This design was run with a modified .lib file in place of the original IHP SG13G2 PDK's. Gate delays, capacitances and power were changed (see the excerpt below), so these are not the results of the original IHP SG13G2. The PDK's .lef, .gds and wire RC files are unchanged.

### src/rtl/alu_share_arbiter.sv
`default_nettype none
// ============================================================================
// Module   : alu_share_arbiter
// Purpose  : Shares one 32-bit ALU between two valid/ready requesters
//            (req0 = execute datapath, req1 = branch/address unit), with
//            round-robin or fixed-priority arbitration and a single
//            registered result slot that honours response backpressure.
// Options  : ARB_STATS_EN - adds saturating grant counters grant0_cnt and
//            grant1_cnt (width CNT_W).
// Revision : 1.0 - initial release
// ============================================================================
module alu_share_arbiter #(
    parameter bit FIXED_PRIO = 1'b0
`ifdef ARB_STATS_EN
    ,
    parameter int CNT_W      = 16
`endif
) (
    input  logic        clk,
    input  logic        reset,
    input  logic        req0_valid,
    input  logic [2:0]  req0_op,
    input  logic [31:0] req0_a,
    input  logic [31:0] req0_b,
    output logic        req0_ready,
    input  logic        req1_valid,
    input  logic [2:0]  req1_op,
    input  logic [31:0] req1_a,
    input  logic [31:0] req1_b,
    output logic        req1_ready,
    output logic        rsp_valid,
    output logic        rsp_id,
    output logic [31:0] rsp_out,
    output logic        rsp_zero,
    input  logic        rsp_ready
`ifdef ARB_STATS_EN
    ,
    output logic [CNT_W-1:0] grant0_cnt,
    output logic [CNT_W-1:0] grant1_cnt
`endif
);

    typedef enum logic [0:0] {
        EMPTY = 1'b0,
        FULL  = 1'b1
    } state_t;

    state_t      state_q;
    logic        ptr_q;        // requester preferred when both are valid
    logic        rsp_valid_q;
    logic        rsp_id_q;
    logic [31:0] rsp_out_q;
    logic        rsp_zero_q;

    logic        slot_free;
    logic        gnt0;
    logic        gnt1;
    logic [2:0]  alu_op;
    logic [31:0] alu_a;
    logic [31:0] alu_b;
    logic [31:0] alu_out;
    logic        alu_zero;

    // The slot can accept a new result if empty or being drained this cycle.
    assign slot_free = (state_q == EMPTY) || rsp_ready;

    // Grant selection: each ready depends only on valids, pointer and slot state.
    always_comb begin
        gnt0 = 1'b0;
        gnt1 = 1'b0;
        if (FIXED_PRIO) begin
            gnt0 = slot_free & req0_valid;
            gnt1 = slot_free & req1_valid & ~req0_valid;
        end else begin
            gnt0 = slot_free & req0_valid & (~req1_valid | ~ptr_q);
            gnt1 = slot_free & req1_valid & (~req0_valid |  ptr_q);
        end
    end

    assign req0_ready = gnt0;
    assign req1_ready = gnt1;

    // Operand mux in front of the shared ALU, then the ALU itself.
    always_comb begin
        alu_op   = gnt1 ? req1_op : req0_op;
        alu_a    = gnt1 ? req1_a  : req0_a;
        alu_b    = gnt1 ? req1_b  : req0_b;
        alu_zero = (alu_a == alu_b);
        case (alu_op)
            3'b000:  alu_out = alu_a & alu_b;
            3'b001:  alu_out = alu_a | alu_b;
            3'b010:  alu_out = alu_a + alu_b;
            3'b011:  alu_out = alu_a - alu_b;
            default: alu_out = 32'd0;
        endcase
    end

    // Result-slot FSM; the pointer flips away from whoever was just granted.
    always_ff @(posedge clk) begin
        if (reset) begin
            state_q     <= EMPTY;
            ptr_q       <= 1'b0;
            rsp_valid_q <= 1'b0;
            rsp_id_q    <= 1'b0;
            rsp_out_q   <= 32'd0;
            rsp_zero_q  <= 1'b0;
        end else begin
            if (gnt0 || gnt1) begin
                ptr_q       <= gnt0;
                state_q     <= FULL;
                rsp_valid_q <= 1'b1;
                rsp_id_q    <= gnt1;
                rsp_out_q   <= alu_out;
                rsp_zero_q  <= alu_zero;
            end else begin
                case (state_q)
                    EMPTY: begin
                        state_q <= EMPTY;
                    end
                    FULL: begin
                        if (rsp_ready) begin
                            state_q     <= EMPTY;
                            rsp_valid_q <= 1'b0;
                        end
                    end
                    default: begin
                        state_q     <= EMPTY;
                        rsp_valid_q <= 1'b0;
                    end
                endcase
            end
        end
    end

    assign rsp_valid = rsp_valid_q;
    assign rsp_id    = rsp_id_q;
    assign rsp_out   = rsp_out_q;
    assign rsp_zero  = rsp_zero_q;

`ifdef ARB_STATS_EN
    logic [CNT_W-1:0] grant0_cnt_q;
    logic [CNT_W-1:0] grant1_cnt_q;

    // Saturating per-requester grant counters.
    always_ff @(posedge clk) begin
        if (reset) begin
            grant0_cnt_q <= '0;
            grant1_cnt_q <= '0;
        end else begin
            if (gnt0 && (grant0_cnt_q != '1)) begin
                grant0_cnt_q <= grant0_cnt_q + CNT_W'(1);
            end
            if (gnt1 && (grant1_cnt_q != '1)) begin
                grant1_cnt_q <= grant1_cnt_q + CNT_W'(1);
            end
        end
    end

    assign grant0_cnt = grant0_cnt_q;
    assign grant1_cnt = grant1_cnt_q;
`endif

endmodule
`default_nettype wire
### config.mk
export PLATFORM = ihp-sg13g2
export DESIGN_NAME = alu_share_arbiter
export DESIGN_NICKNAME = d
export VERILOG_FILES = /design/src/rtl/alu_share_arbiter.sv
export SDC_FILE = /design/constraint.sdc
export NUM_CORES = 1
export LEC_CHECK = 0
export ABC_AREA = 1
export BUFFER_PORTS_ARGS = -buffer_cell sg13g2_buf_2
export CAP_MARGIN = 10
export CORE_ASPECT_RATIO = 1.25
export CORE_MARGIN = 30
export CORE_UTILIZATION = 55
export DETAILED_ROUTE_END_ITERATION = 8
export HOLD_SLACK_MARGIN = 0.1
export LIB_FILES = /design/modified/sg13g2_stdcell_typ_1p20V_25C.lib
export PLACE_DENSITY = 0.88
export SKIP_CTS_REPAIR_TIMING = 1
export SLEW_MARGIN = 30
export SYNTH_ARGS = -nofsm -noshare
export SYNTH_HDL_FRONTEND = slang
export SYNTH_SLANG_ARGS = --single-unit
### constraint.sdc
create_clock -name clk -period 2.2 [get_ports clk]
set_input_delay 0.22 -clock clk [delete_from_list [all_inputs] [get_ports clk]]
set_output_delay 0.22 -clock clk [all_outputs]
set_load 0.05 [all_outputs]
### ihp-sg13g2_excerpts/config.mk
# Some lines of ihp-sg13g2/config.mk
# The design's config.mk overrides what is set with ?=.
export DONT_USE_CELLS += \
sg13g2_lgcp_1 \
sg13g2_sighold \
sg13g2_slgcp_1 \
sg13g2_dfrbp_2
export IO_PLACER_V ?= Metal2
export IO_PLACER_H ?= Metal3
export MIN_ROUTING_LAYER    ?= Metal2
export MAX_ROUTING_LAYER    ?= Metal5
### ihp-sg13g2_excerpts/tech.lef
# Some lines of ihp-sg13g2/lef/sg13g2_tech.lef
LAYER Metal2
  TYPE ROUTING ;
  DIRECTION VERTICAL ;
  PITCH 0.48 ;
  WIDTH 0.20 ;
END Metal2
LAYER Metal3
  TYPE ROUTING ;
  DIRECTION HORIZONTAL ;
  PITCH 0.42 ;
  WIDTH 0.20 ;
END Metal3
LAYER Metal4
  TYPE ROUTING ;
  DIRECTION VERTICAL ;
  PITCH 0.48 ;
  WIDTH 0.20 ;
END Metal4
LAYER Metal5
  TYPE ROUTING ;
  DIRECTION HORIZONTAL ;
  PITCH 0.42 ;
  WIDTH 0.20 ;
END Metal5
# Some lines of ihp-sg13g2/lef/sg13g2_stdcell.lef
SITE CoreSite
  CLASS CORE ;
  SIZE 0.48 BY 3.78 ;
END CoreSite
### ihp-sg13g2_excerpts/setRC.tcl
# Some lines of ihp-sg13g2/setRC.tcl
# kohm/um and pF/um, for estimates until the routed wires are extracted.
set_layer_rc -layer Metal2 -resistance 2.53519E-03 -capacitance 1.69121E-04
set_layer_rc -layer Metal3 -resistance 1.54329E-03 -capacitance 1.82832E-04
set_layer_rc -layer Metal4 -resistance 6.31424E-04 -capacitance 1.66454E-04
set_layer_rc -layer Metal5 -resistance 6.84051E-04 -capacitance 8.57431E-05
set_wire_rc -signal -resistance 2.07259E-03 -capacitance 1.73072E-04
set_wire_rc -clock -resistance 2.48603E-03 -capacitance 1.44812E-04
### ihp-sg13g2_excerpts/modified/cells.lib
/* modified .lib: these are not the original PDK's values */
/* An excerpt, not the whole library; the values are the modified ones that the flow read. It holds,
   for a selection of cell families, the type with the most total area after synthesis (run 1). Some
   cells of the worst setup path after layout (run 1) are included. Delay tables are given for some
   arcs of that path, cut to the rows and columns near its slews and loads. The other tables are
   samples, cut to their first index points. Other cells, attributes and tables are omitted. */
/* /design/modified/sg13g2_stdcell_typ_1p20V_25C.lib (modified) */
library (sg13g2_stdcell_typ_1p20V_25C) {
  delay_model : table_lookup;
  capacitive_load_unit (1,pf);
  leakage_power_unit : "1pW";
  time_unit : "1ns";
  voltage_unit : "1V";
  nom_voltage : 1.2;
  power_lut_template (POWER_7x7ds1) {
    variable_1 : input_transition_time;
    variable_2 : total_output_net_capacitance;
  }
  lu_table_template (TIMING_DELAY_7x7ds1) {
    variable_1 : input_net_transition;
    variable_2 : total_output_net_capacitance;
  }
  power_lut_template (passive_POWER_7x1ds1) {
    variable_1 : input_transition_time;
  }
  cell (sg13g2_a21oi_1) {
    area : 9.072;
    cell_leakage_power : 155.689;
    pin (Y) {
      direction : "output";
      function : "!((A1*A2)+B1)";
      max_capacitance : 0.3;
      timing () {
        related_pin : "A2";
        timing_sense : negative_unate;
        timing_type : combinational;
        cell_fall (TIMING_DELAY_7x7ds1) {
          index_1 ("0.0186, 0.0966, 0.174");
          index_2 ("0.001, 0.0234");
          values ( \
            "0.0240495, 0.0760337", \
            "0.0398889, 0.0965707", \
            "0.0503007, 0.114358" \
          );
        }
      }
      internal_power () {
        related_pin : "B1";
        rise_power (POWER_7x7ds1) {
          index_1 ("0.0186, 0.0966");
          index_2 ("0.001, 0.0234, 0.039");
          values ( \
            "0.00324103, 0.00388768, 0.00382803", \
            "0.00315512, 0.00352801, 0.00359743" \
          );
        }
      }
    }
    pin (A1) {
      direction : "input";
      capacitance : 0.00328517;
    }
    pin (A2) {
      direction : "input";
      capacitance : 0.00332394;
    }
    pin (B1) {
      direction : "input";
      capacitance : 0.00313734;
    }
  }
  cell (sg13g2_and2_1) {
    area : 9.072;
    cell_leakage_power : 163.756;
    pin (X) {
      direction : "output";
      function : "(A*B)";
      max_capacitance : 0.3;
      timing () {
        related_pin : "A";
        timing_sense : positive_unate;
        timing_type : combinational;
        cell_rise (TIMING_DELAY_7x7ds1) {
          index_1 ("0.0186, 0.0966");
          index_2 ("0.001, 0.0234");
          values ( \
            "0.0358006, 0.0729443", \
            "0.0531831, 0.0908523" \
          );
        }
      }
    }
    pin (A) {
      direction : "input";
      capacitance : 0.00211032;
    }
    pin (B) {
      direction : "input";
      capacitance : 0.00210498;
    }
  }
  cell (sg13g2_buf_2) {
    area : 9.072;
    pin (X) {
      direction : "output";
      function : "A";
      max_capacitance : 0.6;
      timing () {
        related_pin : "A";
        timing_sense : positive_unate;
        timing_type : combinational;
        cell_rise (TIMING_DELAY_7x7ds1) {
          index_1 ("0.0186, 0.0966, 0.174");
          index_2 ("0.001, 0.0468");
          values ( \
            "0.0521435, 0.117368", \
            "0.0869628, 0.153192", \
            "0.109492, 0.177099" \
          );
        }
      }
    }
    pin (A) {
      direction : "input";
      capacitance : 0.00235733;
    }
  }
  cell (sg13g2_buf_8) {
    area : 23.5872;
    cell_leakage_power : 1156.79;
    pin (X) {
      direction : "output";
      function : "A";
      max_capacitance : 2.4;
    }
    pin (A) {
      direction : "input";
      capacitance : 0.0077092;
    }
  }
  cell (sg13g2_dfrbpq_1) {
    area : 48.9888;
    cell_leakage_power : 699.407;
    pin (Q) {
      direction : "output";
      function : "IQ";
      max_capacitance : 0.3;
      timing () {
        related_pin : "CLK";
        timing_sense : non_unate;
        timing_type : rising_edge;
        cell_rise (TIMING_DELAY_7x7ds1) {
          index_1 ("0.0186, 0.0966");
          index_2 ("0.001, 0.0234");
          values ( \
            "0.0828454, 0.117425", \
            "0.102758, 0.137642" \
          );
        }
      }
    }
    pin (CLK) {
      direction : "input";
      capacitance : 0.00243732;
      internal_power () {
        rise_power (passive_POWER_7x1ds1) {
          index_1 ("0.0186, 0.0966, 0.174");
          values ( \
            "0.013919, 0.0134322, 0.0134655" \
          );
        }
      }
    }
    pin (D) {
      direction : "input";
      capacitance : 0.00124927;
    }
    pin (RESET_B) {
      direction : "input";
      capacitance : 0.00447626;
    }
    ff (IQ,IQN) {
      clear : "RESET_B'";
      clocked_on : "CLK";
      next_state : "D";
    }
  }
  cell (sg13g2_inv_1) {
    area : 5.4432;
    cell_leakage_power : 103.955;
    pin (Y) {
      direction : "output";
      function : "!(A)";
      max_capacitance : 0.3;
      timing () {
        related_pin : "A";
        timing_sense : negative_unate;
        timing_type : combinational;
        cell_fall (TIMING_DELAY_7x7ds1) {
          index_1 ("0.0186, 0.0966, 0.174");
          index_2 ("0.001, 0.0234");
          values ( \
            "0.0125268, 0.0454534", \
            "0.025001, 0.0742455", \
            "0.0317563, 0.0956938" \
          );
        }
      }
    }
    pin (A) {
      direction : "input";
      capacitance : 0.00286745;
    }
  }
  cell (sg13g2_mux2_2) {
    area : 19.9584;
    cell_leakage_power : 593.841;
    pin (X) {
      direction : "output";
      function : "(!S*A0)+(S*A1)";
      max_capacitance : 0.6;
      timing () {
        related_pin : "A0";
        timing_sense : positive_unate;
        timing_type : combinational;
        cell_rise (TIMING_DELAY_7x7ds1) {
          index_1 ("0.0186, 0.0966, 0.174");
          index_2 ("0.001, 0.0468, 0.078");
          values ( \
            "0.0621079, 0.115756, 0.146262", \
            "0.0881054, 0.142062, 0.172518", \
            "0.106992, 0.162082, 0.192528" \
          );
        }
      }
    }
    pin (A0) {
      direction : "input";
      capacitance : 0.00207906;
    }
    pin (A1) {
      direction : "input";
      capacitance : 0.00215645;
    }
    pin (S) {
      direction : "input";
      capacitance : 0.00378164;
    }
  }
  cell (sg13g2_nand2_1) {
    area : 7.2576;
    cell_leakage_power : 101.557;
    pin (Y) {
      direction : "output";
      function : "!(A*B)";
      max_capacitance : 0.3;
      internal_power () {
        related_pin : "B";
        rise_power (POWER_7x7ds1) {
          index_1 ("0.0186, 0.0966");
          index_2 ("0.001, 0.0234, 0.039");
          values ( \
            "0.00193733, 0.00208386, 0.00205935", \
            "0.00178582, 0.00194866, 0.00195382" \
          );
        }
      }
    }
    pin (A) {
      direction : "input";
      capacitance : 0.00282821;
    }
    pin (B) {
      direction : "input";
      capacitance : 0.00291856;
    }
  }
  cell (sg13g2_nand4_1) {
    area : 10.8864;
    pin (Y) {
      direction : "output";
      function : "!(A*B*C*D)";
      max_capacitance : 0.3;
      timing () {
        related_pin : "B";
        timing_sense : negative_unate;
        timing_type : combinational;
        cell_fall (TIMING_DELAY_7x7ds1) {
          index_1 ("0.0966, 0.174, 0.3294");
          index_2 ("0.001, 0.0234");
          values ( \
            "0.0679731, 0.196857", \
            "0.0808752, 0.218116", \
            "0.0995176, 0.25678" \
          );
        }
      }
    }
    pin (A) {
      direction : "input";
      capacitance : 0.00281361;
    }
    pin (B) {
      direction : "input";
      capacitance : 0.00295013;
    }
    pin (C) {
      direction : "input";
      capacitance : 0.00296849;
    }
    pin (D) {
      direction : "input";
      capacitance : 0.00293935;
    }
  }
  cell (sg13g2_nor2_1) {
    area : 7.2576;
    cell_leakage_power : 154.238;
    pin (Y) {
      direction : "output";
      function : "!(A+B)";
      max_capacitance : 0.3;
      timing () {
        related_pin : "A";
        timing_sense : negative_unate;
        timing_type : combinational;
        cell_rise (TIMING_DELAY_7x7ds1) {
          index_1 ("0.0186, 0.0966");
          index_2 ("0.001, 0.0234");
          values ( \
            "0.0419479, 0.172917", \
            "0.0656106, 0.20404" \
          );
        }
      }
    }
    pin (A) {
      direction : "input";
      capacitance : 0.00218929;
    }
    pin (B) {
      direction : "input";
      capacitance : 0.00210172;
    }
  }
  cell (sg13g2_nor3_1) {
    area : 9.072;
    pin (Y) {
      direction : "output";
      function : "!(A+B+C)";
      max_capacitance : 0.3;
      timing () {
        related_pin : "B";
        timing_sense : negative_unate;
        timing_type : combinational;
        cell_rise (TIMING_DELAY_7x7ds1) {
          index_1 ("0.0186, 0.0966");
          index_2 ("0.001, 0.0234, 0.039");
          values ( \
            "0.0713288, 0.270165, 0.406929", \
            "0.0964829, 0.298894, 0.436026" \
          );
        }
      }
    }
    pin (A) {
      direction : "input";
      capacitance : 0.00216791;
    }
    pin (B) {
      direction : "input";
      capacitance : 0.00217603;
    }
    pin (C) {
      direction : "input";
      capacitance : 0.00208711;
    }
  }
  cell (sg13g2_o21ai_1) {
    area : 9.072;
    cell_leakage_power : 164.632;
    pin (Y) {
      direction : "output";
      function : "!((A1+A2)*B1)";
      max_capacitance : 0.3;
      timing () {
        related_pin : "A1";
        timing_sense : negative_unate;
        timing_type : combinational;
        cell_rise (TIMING_DELAY_7x7ds1) {
          index_1 ("0.0186, 0.0966, 0.174");
          index_2 ("0.001, 0.0234");
          values ( \
            "0.0641678, 0.214682", \
            "0.0915344, 0.245791", \
            "0.109329, 0.272414" \
          );
        }
      }
    }
    pin (A1) {
      direction : "input";
      capacitance : 0.00269724;
    }
    pin (A2) {
      direction : "input";
      capacitance : 0.00267248;
    }
    pin (B1) {
      direction : "input";
      capacitance : 0.0025677;
    }
  }
  cell (sg13g2_or2_1) {
    area : 9.072;
    cell_leakage_power : 125.236;
    pin (X) {
      direction : "output";
      function : "(A+B)";
      max_capacitance : 0.3;
      timing () {
        related_pin : "A";
        timing_sense : positive_unate;
        timing_type : combinational;
        cell_rise (TIMING_DELAY_7x7ds1) {
          index_1 ("0.0186, 0.0966");
          index_2 ("0.001, 0.0234");
          values ( \
            "0.0445297, 0.0966494", \
            "0.073889, 0.126422" \
          );
        }
      }
    }
    pin (A) {
      direction : "input";
      capacitance : 0.00241938;
    }
    pin (B) {
      direction : "input";
      capacitance : 0.00225118;
    }
  }
  cell (sg13g2_tiehi) {
    area : 7.2576;
    cell_leakage_power : 77.8086;
    pin (L_HI) {
      direction : "output";
      function : "1";
    }
  }
  cell (sg13g2_xnor2_1) {
    area : 14.5152;
    cell_leakage_power : 319.418;
    pin (Y) {
      direction : "output";
      function : "!(A^B)";
      max_capacitance : 0.3;
      timing () {
        related_pin : "A";
        timing_sense : non_unate;
        timing_type : combinational;
        cell_rise (TIMING_DELAY_7x7ds1) {
          index_1 ("0.0186, 0.0966");
          index_2 ("0.001, 0.0234, 0.039");
          values ( \
            "0.0451488, 0.154724, 0.229368", \
            "0.0680084, 0.181424, 0.25637" \
          );
        }
      }
    }
    pin (A) {
      direction : "input";
      capacitance : 0.0053407;
    }
    pin (B) {
      direction : "input";
      capacitance : 0.00483389;
    }
  }
}
The following results are with the modified .lib, not the original.
After elaboration in Yosys (flattened, before gate mapping):

Cells that the tools add are included.

* $add $sub $neg: 2
* equality and inequality tests: 4
* multiplexer cells: 10
* bitwise gates (word level): 12
* reduce and logical (&&, ||, !) cells: 6

Operators by type and width (number)
* 32-bit one-hot mux with 4 select lines: 1
* 32-bit two-way mux: 2
* 32-bit adder: 1
* 32-bit AND: 1
* 32-bit == test: 1
* 32-bit bitwise OR: 1
* 32-bit subtractor: 1
* 3-bit by 2-bit == test with 1-bit output, second input constant: 2
* 1-bit two-way mux: 5
* 1-bit AND: 4
* 1-bit NOT: 4
* 2-bit nonzero test: 2
* 3-bit by 1-bit == test with 1-bit output, second input constant: 1
* 3-bit logical NOT: 1
* 3-bit two-way mux: 1
* 1-bit logical OR: 2
* 1-bit bitwise OR: 2
* 1-bit one-hot mux with 2 select lines: 1
* 2-bit AND reduction: 1

* register bits after elaboration: 37
* bits of input ports: 139
* output and inout bits: 37

Longest topological paths before layout:

Gate-level depths: netlist (run 1).

* depth in word-level cells: 7
* gate-level depth with buffers: 42
* gate-level depth less buffers: 42

Worst setup path before layout (run 1):

Ideal clock, no wire load.

* path type: in2reg
* from: input req0_valid
* to: register rsp_out_q[31] (netlist: rsp_out[31])
* library setup time: 0.062 ns
* arrival time: 1.710 ns
* required time: 2.138 ns
* path slack: 0.428 ns
* cell stages on the path: 37
* buffers on the path: 5
* cells stage by stage: nand2b_2 -> buf_8 -> nand2_2 -> buf_8 -> buf_16 -> buf_16 -> nand2_2 -> nand2_1 -> and2_1 -> buf_4 -> a21oi_1 -> inv_4 -> a21oi_2 -> a21oi_2 -> nand2_2 -> nand2_1 -> a21o_1 -> nand2_2 -> nand2_2 -> nand2_2 -> a21oi_2 -> nand2_1 -> nand2_2 -> nand2_2 -> nand2_2 -> nand2_2 -> nand2_2 -> nand3_1 -> a21oi_1 -> nand2_1 -> a21oi_2 -> nand2_2 -> nand2_2 -> a21oi_2 -> nand2b_1 -> a21oi_1 -> a21oi_2

* cells in the longest elaborated chain, start to end: 6
* elaborated cells on any way between the ends: 18
* classes of those cells: add/sub (2); eq/ne (3); mux (4); bitwise (7); reduce/logical (2)

Ends and longest elaborated chain
* start: declaration: RTL line 21 `input logic req0_valid,`
* 1-bit NOT: RTL line 76 `gnt1 = slot_free & req1_valid & (~req0_valid | ptr_q);`
* 1-bit bitwise OR: RTL line 76
* 1-bit AND: RTL line 76
* 32-bit two-way mux (tied with other cells): RTL line 86 `alu_a = gnt1 ? req1_a : req0_a;`
* 32-bit subtractor (tied with other cells): RTL line 93 `3'b011: alu_out = alu_a - alu_b;`
* 32-bit one-hot mux with 4 select lines: RTL line 89 `case (alu_op)`
* end signal: assignment: RTL line 113 `rsp_out_q <= alu_out;`
* end: declaration: RTL line 52 `logic [31:0] rsp_out_q;`

Parallel ways exist; a longest one is shown, timed or not.
A chain may end at the register's enable or synchronous reset.

Worst setup path in the final report (run 1):

* from: input rsp_ready
* to: register rsp_zero_q (netlist: rsp_zero)

* cells in the longest elaborated chain, start to end: 5
* elaborated cells on any way between the ends: 9
* classes of those cells: eq/ne (1); mux (2); bitwise (4); reduce/logical (2)

Ends and longest elaborated chain
* start: declaration: RTL line 35 `input logic rsp_ready`
* 1-bit logical OR *: RTL line 65 `assign slot_free = (state_q == EMPTY) || rsp_ready;`
* 1-bit AND (2 in series): RTL line 76
* 32-bit two-way mux (on tied branches): RTL line 86, 87
* 32-bit == test: RTL line 88 `alu_zero = (alu_a == alu_b);`
* end signal: assignment: RTL line 114 `rsp_zero_q <= alu_zero;`
* end: declaration: RTL line 53 `logic rsp_zero_q;`

Mark *: on every way between the ends. The rest lies on a longest branch, timed or not.

The excerpt's cells in the synthesized netlist (run 1):

Cells by type
* dfrbpq_1: number 37, area of all instances 1812.6 sq um
* a21oi_1: number 114, area of all instances 1034.2 sq um
* nand2_1: number 120, area of all instances 870.9 sq um
* o21ai_1: number 78, area of all instances 707.6 sq um
* nor2_1: number 97, area of all instances 704.0 sq um
* inv_1: number 105, area of all instances 571.5 sq um
* and2_1: number 40, area of all instances 362.9 sq um
* buf_8: number 12, area of all instances 283.0 sq um
* xnor2_1: number 7, area of all instances 101.6 sq um
* nand4_1: number 6, area of all instances 65.3 sq um
* buf_2: number 3, area of all instances 27.2 sq um
* nor3_1: number 3, area of all instances 27.2 sq um
* mux2_2: number 1, area of all instances 20.0 sq um
* or2_1: number 1, area of all instances 9.1 sq um
* tiehi: number 1, area of all instances 7.3 sq um
* types not in the excerpt (22): number 366, area of all instances 4013.3 sq um
* total: number 991, area of all instances 10617.8 sq um

Worst setup path after layout (run 1), arc by arc:

Extracted parasitics: loads include the wires, and delays are computed at the effective capacitance, not at the whole load.

* path type: in2reg
* input arrival: 0.2200 ns

Arcs
* buf_2: arc A -> X, edges rise -> rise, wire delay to the input 0.0001 ns, input slew 0.0002 ns, fanout 1, load capacitance 0.0072 pF, arc delay 0.0527 ns
* inv_2: arc A -> Y, edges rise -> fall, wire delay to the input 0.0001 ns, input slew 0.0236 ns, fanout 3, load capacitance 0.0146 pF, arc delay 0.0220 ns
* a21oi_2: arc A1 -> Y, edges fall -> rise, wire delay to the input 0.0001 ns, input slew 0.0178 ns, fanout 7, load capacitance 0.0290 pF, arc delay 0.0688 ns
* nand2_2: arc A -> Y, edges rise -> fall, wire delay to the input 0.0003 ns, input slew 0.0772 ns, fanout 8, load capacitance 0.0325 pF, arc delay 0.0859 ns
* buf_4: arc A -> X, edges fall -> fall, wire delay to the input 0.0002 ns, input slew 0.0792 ns, fanout 8, load capacitance 0.0470 pF, arc delay 0.1146 ns
* inv_4: arc A -> Y, edges fall -> rise, wire delay to the input 0.0006 ns, input slew 0.0470 ns, fanout 3, load capacitance 0.0162 pF, arc delay 0.0218 ns
* buf_1: arc A -> X, edges rise -> rise, wire delay to the input 0.0000 ns, input slew 0.0177 ns, fanout 7, load capacitance 0.0558 pF, arc delay 0.1892 ns
* buf_1: arc A -> X, edges rise -> rise, wire delay to the input 0.0021 ns, input slew 0.2157 ns, fanout 8, load capacitance 0.0559 pF, arc delay 0.2501 ns
* buf_1: arc A -> X, edges rise -> rise, wire delay to the input 0.0018 ns, input slew 0.2162 ns, fanout 5, load capacitance 0.0210 pF, arc delay 0.1601 ns
* a21oi_1: arc A2 -> Y, edges rise -> fall, wire delay to the input 0.0002 ns, input slew 0.0884 ns, fanout 3, load capacitance 0.0113 pF, arc delay 0.0641 ns
* nor2_1: arc A -> Y, edges fall -> rise, wire delay to the input 0.0001 ns, input slew 0.0478 ns, fanout 3, load capacitance 0.0170 pF, arc delay 0.1462 ns
* inv_1: arc A -> Y, edges rise -> fall, wire delay to the input 0.0003 ns, input slew 0.1556 ns, fanout 2, load capacitance 0.0097 pF, arc delay 0.0537 ns
* nand2_2: arc A -> Y, edges fall -> rise, wire delay to the input 0.0000 ns, input slew 0.0381 ns, fanout 5, load capacitance 0.0273 pF, arc delay 0.0464 ns
* inv_1: arc A -> Y, edges rise -> fall, wire delay to the input 0.0002 ns, input slew 0.0524 ns, fanout 3, load capacitance 0.0128 pF, arc delay 0.0390 ns
* nor2_1: arc A -> Y, edges fall -> rise, wire delay to the input 0.0001 ns, input slew 0.0321 ns, fanout 3, load capacitance 0.0148 pF, arc delay 0.1272 ns
* nand3_1: arc B -> Y, edges rise -> fall, wire delay to the input 0.0001 ns, input slew 0.1382 ns, fanout 1, load capacitance 0.0096 pF, arc delay 0.1027 ns
* nor3_1: arc B -> Y, edges fall -> rise, wire delay to the input 0.0002 ns, input slew 0.0812 ns, fanout 1, load capacitance 0.0085 pF, arc delay 0.1591 ns
* nand4_1: arc B -> Y, edges rise -> fall, wire delay to the input 0.0001 ns, input slew 0.1431 ns, fanout 1, load capacitance 0.0113 pF, arc delay 0.1372 ns
* a21oi_1: arc A1 -> Y, edges fall -> rise, wire delay to the input 0.0002 ns, input slew 0.1139 ns, fanout 1, load capacitance 0.0026 pF, arc delay 0.0471 ns

* arrival time: 2.1151 ns
* required time: 2.2886 ns
* path slack: 0.1735 ns

The following results are with the modified .lib, not the original.
==> results of run 1 <==
==> Yosys cell counts <==
cell type	number	area, um^2
sg13g2_nor3_1	3	27.22
sg13g2_buf_4	3	43.55
sg13g2_buf_8	12	283.0
sg13g2_nor2_1	97	704.0
sg13g2_mux2_1	1	18.14
sg13g2_nand2_1	120	870.9
sg13g2_and3_1	13	165.1
sg13g2_nor4_2	1	21.77
sg13g2_buf_16	5	226.8
sg13g2_nand2_2	58	631.4
sg13g2_and2_2	1	10.89
sg13g2_o21ai_1	78	707.6
sg13g2_inv_2	8	58.06
sg13g2_dlygate4sd1_1	1	14.52
sg13g2_a22oi_1	3	32.55
sg13g2_tiehi	1	7.258
sg13g2_nand3_1	60	544.3
sg13g2_nand2b_1	91	825.6
sg13g2_a21oi_2	20	290.3
sg13g2_a21oi_1	114	1034
sg13g2_buf_2	3	27.22
sg13g2_buf_1	17	123.4
sg13g2_nor2_2	33	359.3
sg13g2_mux2_2	1	19.96
sg13g2_nor2b_1	12	108.9
sg13g2_nand3b_1	2	25.40
sg13g2_or2_1	1	9.072
sg13g2_inv_1	105	571.5
sg13g2_nand2b_2	9	130.6
sg13g2_inv_4	4	43.55
sg13g2_a21o_1	6	76.20
sg13g2_xnor2_1	7	101.6
sg13g2_dfrbpq_1	37	1813
sg13g2_nor3_2	1	16.33
sg13g2_nand4_1	6	65.32
sg13g2_and2_1	40	362.9
sg13g2_a221oi_1	17	246.8
==> through the flow <==
step / hold WS (ps) / util, % / instance area [um^2] / power, uW / std cells
floorplan: 151.1 / - / 10880 / 2448 / 1027
CTS: 159.2 / 65.15 / 12500 / 3362 / 1235
global placement: 151.5 / 63.91 / 12270 / 2757 / 1223
global route: 169.9 / 65.15 / 12500 / 3556 / 1235
detailed placement: 155.1 / 63.91 / 12270 / 2787 / 1223
finish: 159.6 / 65.15 / 12500 / 3363 / 1235
==> critical path, cell delays in order <==
cell            delay [ps]
sg13g2_buf_2            50
sg13g2_inv_2            20
sg13g2_a21oi_2          70
sg13g2_nand2_2          90
sg13g2_buf_4           110
sg13g2_inv_4            20
sg13g2_buf_1           190
sg13g2_buf_1           250
sg13g2_buf_1           160
sg13g2_a21oi_1          60
sg13g2_nor2_1          150
sg13g2_inv_1            50
sg13g2_nand2_2          50
sg13g2_inv_1            40
sg13g2_nor2_1          130
sg13g2_nand3_1         100
sg13g2_nor3_1          160
sg13g2_nand4_1         140
sg13g2_a21oi_1          50
==> how the worst max path moves through the flow <==
stage | from | endpoint | slack, ps | cells after the start
after global placement | req1_valid | rsp_zero$_SDFFE_PP0P_ | 20 | 19
final | rsp_ready | rsp_zero$_SDFFE_PP0P_ | 170 | 19
after floorplan | req0_valid | rsp_out[31]$_SDFFE_PP0P_ | 430 | 37
after CTS | rsp_ready | rsp_zero$_SDFFE_PP0P_ | 210 | 19
after detailed placement | rsp_ready | rsp_zero$_SDFFE_PP0P_ | 50 | 19
after global routing | req1_valid | rsp_zero$_SDFFE_PP0P_ | 40 | 19
==> power groups by stage <==
stage               Combinational (uW)  Clock (uW)  Sequential (uW)
floorplan                         1020           0             1430
global placement                  1450           0             1310
detailed placement                1480           0             1310
CTS                               1480         575             1300
global route                      1650         601             1310
finish                            1500         565             1300
==> cells by family (layout without fill, tap and decap cells) <==
logic type | count (synthesis) | count (layout) | synth area share, %
AND/OR/NAND/NOR | 548 | 548 | 45.95
other | 1 | 37 | 0.06835
XOR/XNOR | 7 | 7 | 0.9569
buffers and inverters | 158 | 366 | 13.11
flip-flops | 37 | 37 | 17.07
multiplexers | 2 | 2 | 0.3589
AO/OA/AOI/OAI | 238 | 238 | 22.49
==> final cells by class <==
cell class,count,area (um^2),share of cell area (%)
flip-flops and latches,37,1813,14.50
tie cells,37,268.5,2.147
clock buffers,12,239.5,1.915
repair buffers,237,2105,16.83
inverters,117,673.1,5.383
multi-input cells,795,7406,59.23
==> sequential cells by signal, indices dropped and copies added (netlist names) <==
register	count
rsp_out	32
ptr_q	1
rsp_id	1
rsp_valid	1
rsp_zero	1
state_q	1
==> per-layer routing <==
metal / global-route usage [%] / vias to the layer above / share of wire (%) / wire length [um]
Metal3: 13.72 / 295 / 41 / 11480
Metal5: 0 / - / 0.043 / 12
Metal2: 24.90 / 2888 / 52 / 14570
Metal1: - / 3697 / - / -
Metal4: 0.2375 / 2 / 6.7 / 1874
==> impl_metrics.json, run 1 <==
{
  "tap-cell-count": 0,
  "min_to": "rsp_zero$_SDFFE_PP0P_",
  "mostFrequentLayoutCells": "sg13g2_buf_2 (184), sg13g2_nand2_1 (120), sg13g2_a21oi_1 (114)",
  "setup_total_negative_slack_ps": 0,
  "routed-via-count": 6882,
  "maxSlewViolCount": 0,
  "drv_fanout": 0,
  "wl_um": 27930,
  "initial_utilization_pct": 55.32,
  "worst_clock_skew_ps": 3.870,
  "netSwitchingFraction_pct": 33.22,
  "worst_endpoint_required_time_ps": 2290,
  "clkSlewWorstSetupHoldPaths_ps": 20,
  "final_common_cell": "sg13g2_buf_2",
  "power.ir.vdd_worst_mv": 11.34,
  "reg2regPathDepth": 17,
  "global_route_wire_length_before_repair_um": 43470,
  "yosys_register_bits": 37,
  "number_of_standard_cell_rows_in_the_floorplan": 41,
  "grt_antenna_before_repair": 0,
  "die-width_um": 184.3,
  "diodes": 0,
  "remaining_global_route_overflow": 0,
  "cp_data_arrival_time_ps": 2120,
  "hpwlAfterDp_um": 24250,
  "syn_area_um2": 10620,
  "layout.nets": 1373,
  "synth_seq_area_share_pct": 17.07,
  "seqPwrFrac_pct": 38.7,
  "cts_buffers": 9,
  "synth_cells": 991,
  "area.growth.synth_to_final_pct": 17.77,
  "outcome": "finished, final reports clean",
  "power_density_nw_per_um2": 269.0,
  "timing.critical_path.from_type": "input pin",
  "crit_fanout": 8,
  "routedWlPerCell_um": 22.61,
  "final_worst_path_cycle_share_pct": 92.11,
  "cts-htree-levels": 3,
  "cp_class": "input pin to flip-flop",
  "tightest_slew_ps": 471.5,
  "layout-drive-gt1-share_pct": 26.96,
  "combPwrFrac_pct": 44.5,
  "max-clock-path-buffers": 2,
  "reg2reg_setup_slack_ps": 200,
  "number_of_filler_instances_in_the_final_layout": 1141,
  "cts.sink_count": 37,
  "ioPinCount": 176,
  "floorplan.die_area_um2": 39680,
  "grt_start_max_net_pins": 9,
  "grt_pass1_vias": 6780,
  "cell_internal_pwr_uw": 2245,
  "rsz0062_at_grt": "false",
  "post_drt_via_cell_ratio": 5.572,
  "synth.yosys.warnings": 1,
  "maxCapViolCount": 0,
  "min_path_cells": 2,
  "global_route.usage.total_pct": 9.383,
  "worst_skew_pair.late_latency_ps": 150,
  "static-leakage-power_uw": 0.6597,
  "period_needed_ps": 2026,
  "firstDrtPassIters": 5,
  "min-delay-path-class": "flip-flop to flip-flop",
  "dr_drc_count": 0,
  "power_frac_clock_pct": 16.8,
  "timing.final.setup_violations": 0,
  "critical_path.endpoint_type": "flip-flop",
  "crit-reg2reg-launch": "ptr_q$_SDFFE_PP0P_",
  "final_hold_viol_count": 0,
  "ctsRootBufferMaster": "sg13g2_buf_8",
  "place.gp.congestion": 0.5580,
  "setup_slack_ps": 173.5,
  "synth.lib_cells_used.distinct": 37,
  "die_y_um": 215.3,
  "power.switching_uw": 1117,
  "io_buffer_count": 175,
  "pre_cts_ws_ps": 53.16,
  "coreArea_um2": 19190,
  "synth_area_per_cell_um2": 10.71,
  "worstHoldStart": "rsp_zero$_SDFFE_PP0P_",
  "fmax_mhz": 493.5,
  "drt.antenna.violating_nets": 0,
  "critical_path.reg2reg.endpoint": "rsp_zero$_SDFFE_PP0P_",
  "first_iter_violations": 356,
  "slew-limit-headroom_pct": 81.20,
  "tritoncts_clock_tree": "done"
}
Power figures use the tool's default switching activity.
==> run 2, diff against run 1 <==
--- a/config.mk
+++ b/config.mk
@@ -11,6 +11,7 @@
 export CORE_ASPECT_RATIO = 1.25
 export CORE_MARGIN = 30
 export CORE_UTILIZATION = 55
+export CTS_BUF_LIST = sg13g2_buf_8 sg13g2_buf_16
 export DETAILED_ROUTE_END_ITERATION = 8
 export HOLD_SLACK_MARGIN = 0.1
 export LIB_FILES = /design/modified/sg13g2_stdcell_typ_1p20V_25C.lib
The following results are with the modified .lib, not the original.
==> run 2 against run 1 <==
  * Largest cell class unchanged
  * Combinational power about the same
  * Highest routed layer unchanged
  * Utilization down 0.057 points
  * Sequential cell count stayed put
  * Wire length hardly changed
  * Sequential share of layout area barely moved
  * Die area unchanged
==> impl_metrics.json, run 2 (synthesis results as in run 1) <==
{
  "outcome": "finished, final reports clean",
  "cts-htree-levels": 3,
  "coreArea_um2": 19190,
  "area.growth.synth_to_final_pct": 17.67,
  "place.gp.congestion": 0.5580,
  "post_drt_via_cell_ratio": 5.580,
  "number_of_standard_cell_rows_in_the_floorplan": 41,
  "number_of_flip_flops_in_the_largest_register": 32,
  "slew-limit-headroom_pct": 81.46,
  "period_needed_ps": 2036,
  "pre_cts_ws_ps": 53.16,
  "timing.critical_path.from": "rsp_ready",
  "reg2reg_setup_slack_ps": 190,
  "setup_total_negative_slack_ps": 0,
  "io_buffer_count": 175,
  "power_density_nw_per_um2": 267.2,
  "reg2regPathDepth": 17,
  "final_core_util_pct": 65.10,
  "power.ir.vdd_worst_mv": 11.30,
  "cts_buffers": 9,
  "grt_util_metal2_pct": 24.87,
  "min_path_cells": 2,
  "postPlaceCellArea_um2": 12270,
  "dr_drc_count": 0,
  "firstDrtPassIters": 5,
  "die_y_um": 215.3,
  "globalRoutemetal4Util_pct": 0.2375,
  "critical_path.endpoint_type": "flip-flop",
  "maxSlewViolCount": 0,
  "rsz0062_at_grt": "false",
  "cp_data_arrival_time_ps": 2130,
  "multiInputGateArea_um2": 7406,
  "mostFrequentLayoutCells": "sg13g2_buf_2 (181), sg13g2_nand2_1 (120), sg13g2_a21oi_1 (114)",
  "tritoncts_clock_tree": "done",
  "timing.final.setup_violations": 0,
  "worstHoldStart": "rsp_zero$_SDFFE_PP0P_",
  "final_common_cell": "sg13g2_buf_2",
  "maxCapViolCount": 0,
  "grt_start_max_net_pins": 9,
  "min-delay-path-class": "flip-flop to flip-flop",
  "ctsRootBufferMaster": "sg13g2_buf_8",
  "fmax_mhz": 491.1,
  "initial_utilization_pct": 55.32,
  "ioPinCount": 176,
  "hpwlAfterDp_um": 24250,
  "clkSlewWorstSetupHoldPaths_ps": 20,
  "worst_skew_pair.late_latency_ps": 150,
  "grt_antenna_before_repair": 0,
  "first_iter_violations": 365,
  "crit-reg2reg-launch": "ptr_q$_SDFFE_PP0P_",
  "die-width_um": 184.3,
  "global_route_wire_length_before_repair_um": 43440,
  "wl_um": 27930,
  "grt_pass1_vias": 6777,
  "grt_util_metal3_pct": 13.72,
  "area.sequential_um2": 1813,
  "worst_clock_skew_ps": 3.705,
  "cp_class": "input pin to flip-flop",
  "tap-cell-count": 0,
  "grt_busiest_layer": "Metal2",
  "placed_cells": 1223,
  "timing.critical_path.from_type": "input pin",
  "max-clock-path-buffers": 2,
  "tightest_slew_ps": 465.0,
  "layout-drive-gt1-share_pct": 26.72,
  "global_route.usage.total_pct": 9.378,
  "instances_no_fill": 1235,
  "drv_fanout": 0,
  "worst_endpoint_required_time_ps": 2290,
  "cts.sink_count": 37,
  "final_worst_path_cycle_share_pct": 92.56,
  "design_area_um2": 12490,
  "crit_fanout": 8,
  "routedWlPerCell_um": 22.62,
  "layout.nets": 1373,
  "drt.antenna.violating_nets": 0,
  "remaining_global_route_overflow": 0,
  "routed-via-count": 6891,
  "diodes": 0,
  "static-leakage-power_uw": 0.6606,
  "number_of_filler_instances_in_the_final_layout": 1141,
  "final_hold_viol_count": 0,
  "setup_slack_ps": 163.8,
  "floorplan.die_area_um2": 39680
}
run 2: cell types whose count changed in the layout (fill, tap and decap cells not counted), sizes merged:
cell  change
inv       +3
buf       -3
run 2: final timing paths:
check / to
worst max-delay path: rsp_zero$_SDFFE_PP0P_
worst min-delay path: rsp_zero$_SDFFE_PP0P_
worst max register to register: rsp_zero$_SDFFE_PP0P_
worst min register to register: rsp_zero$_SDFFE_PP0P_
run 2: metal layers:
metal | vias up | routed length (um) | part of all wire (%)
Metal5 | - | 1 | 0.0036
Metal4 | 4 | 1827 | 6.5
Metal3 | 291 | 11480 | 41
Metal2 | 2902 | 14630 | 52
Metal1 | 3694 | - | -
run 2: critical path, cell delays in order:
cell and delay [ps]:
sg13g2_buf_2 50, sg13g2_inv_2 20, sg13g2_a21oi_2 70, sg13g2_nand2_2 90
sg13g2_buf_4 110, sg13g2_inv_4 20, sg13g2_buf_1 190, sg13g2_buf_1 250
sg13g2_buf_1 160, sg13g2_a21oi_1 60, sg13g2_nor2_1 140, sg13g2_inv_1 50
sg13g2_nand2_2 50, sg13g2_inv_1 40, sg13g2_nor2_1 130, sg13g2_nand3_1 100
sg13g2_nor3_1 160, sg13g2_nand4_1 140, sg13g2_a21oi_1 50
run 2: area by class of cell:
cell class | instances | share of cell area (%)
multi-input combinational | 795 | 59.28
timing repair buffer | 237 | 16.85
sequential | 37 | 14.51
inverter | 117 | 5.388
tie | 37 | 2.149
clock buffer | 9 | 1.699
clock inverter | 3 | 0.1307
run 2: per-stage QoR:
stage	power [uW]	hold slack (ps)
final	3338	159.6
after global routing	3531	169.9
after CTS	3336	159.3
after detailed placement	2787	155.1
after global placement	2757	151.5
after floorplan	2448	151.1
run 2: where the power goes:
part / internal [uW] / switching [uW]
Sequential: 1280 / 25.2
Combinational: 593 / 903
Clock: 349 / 191
Total: 2220 / 1120
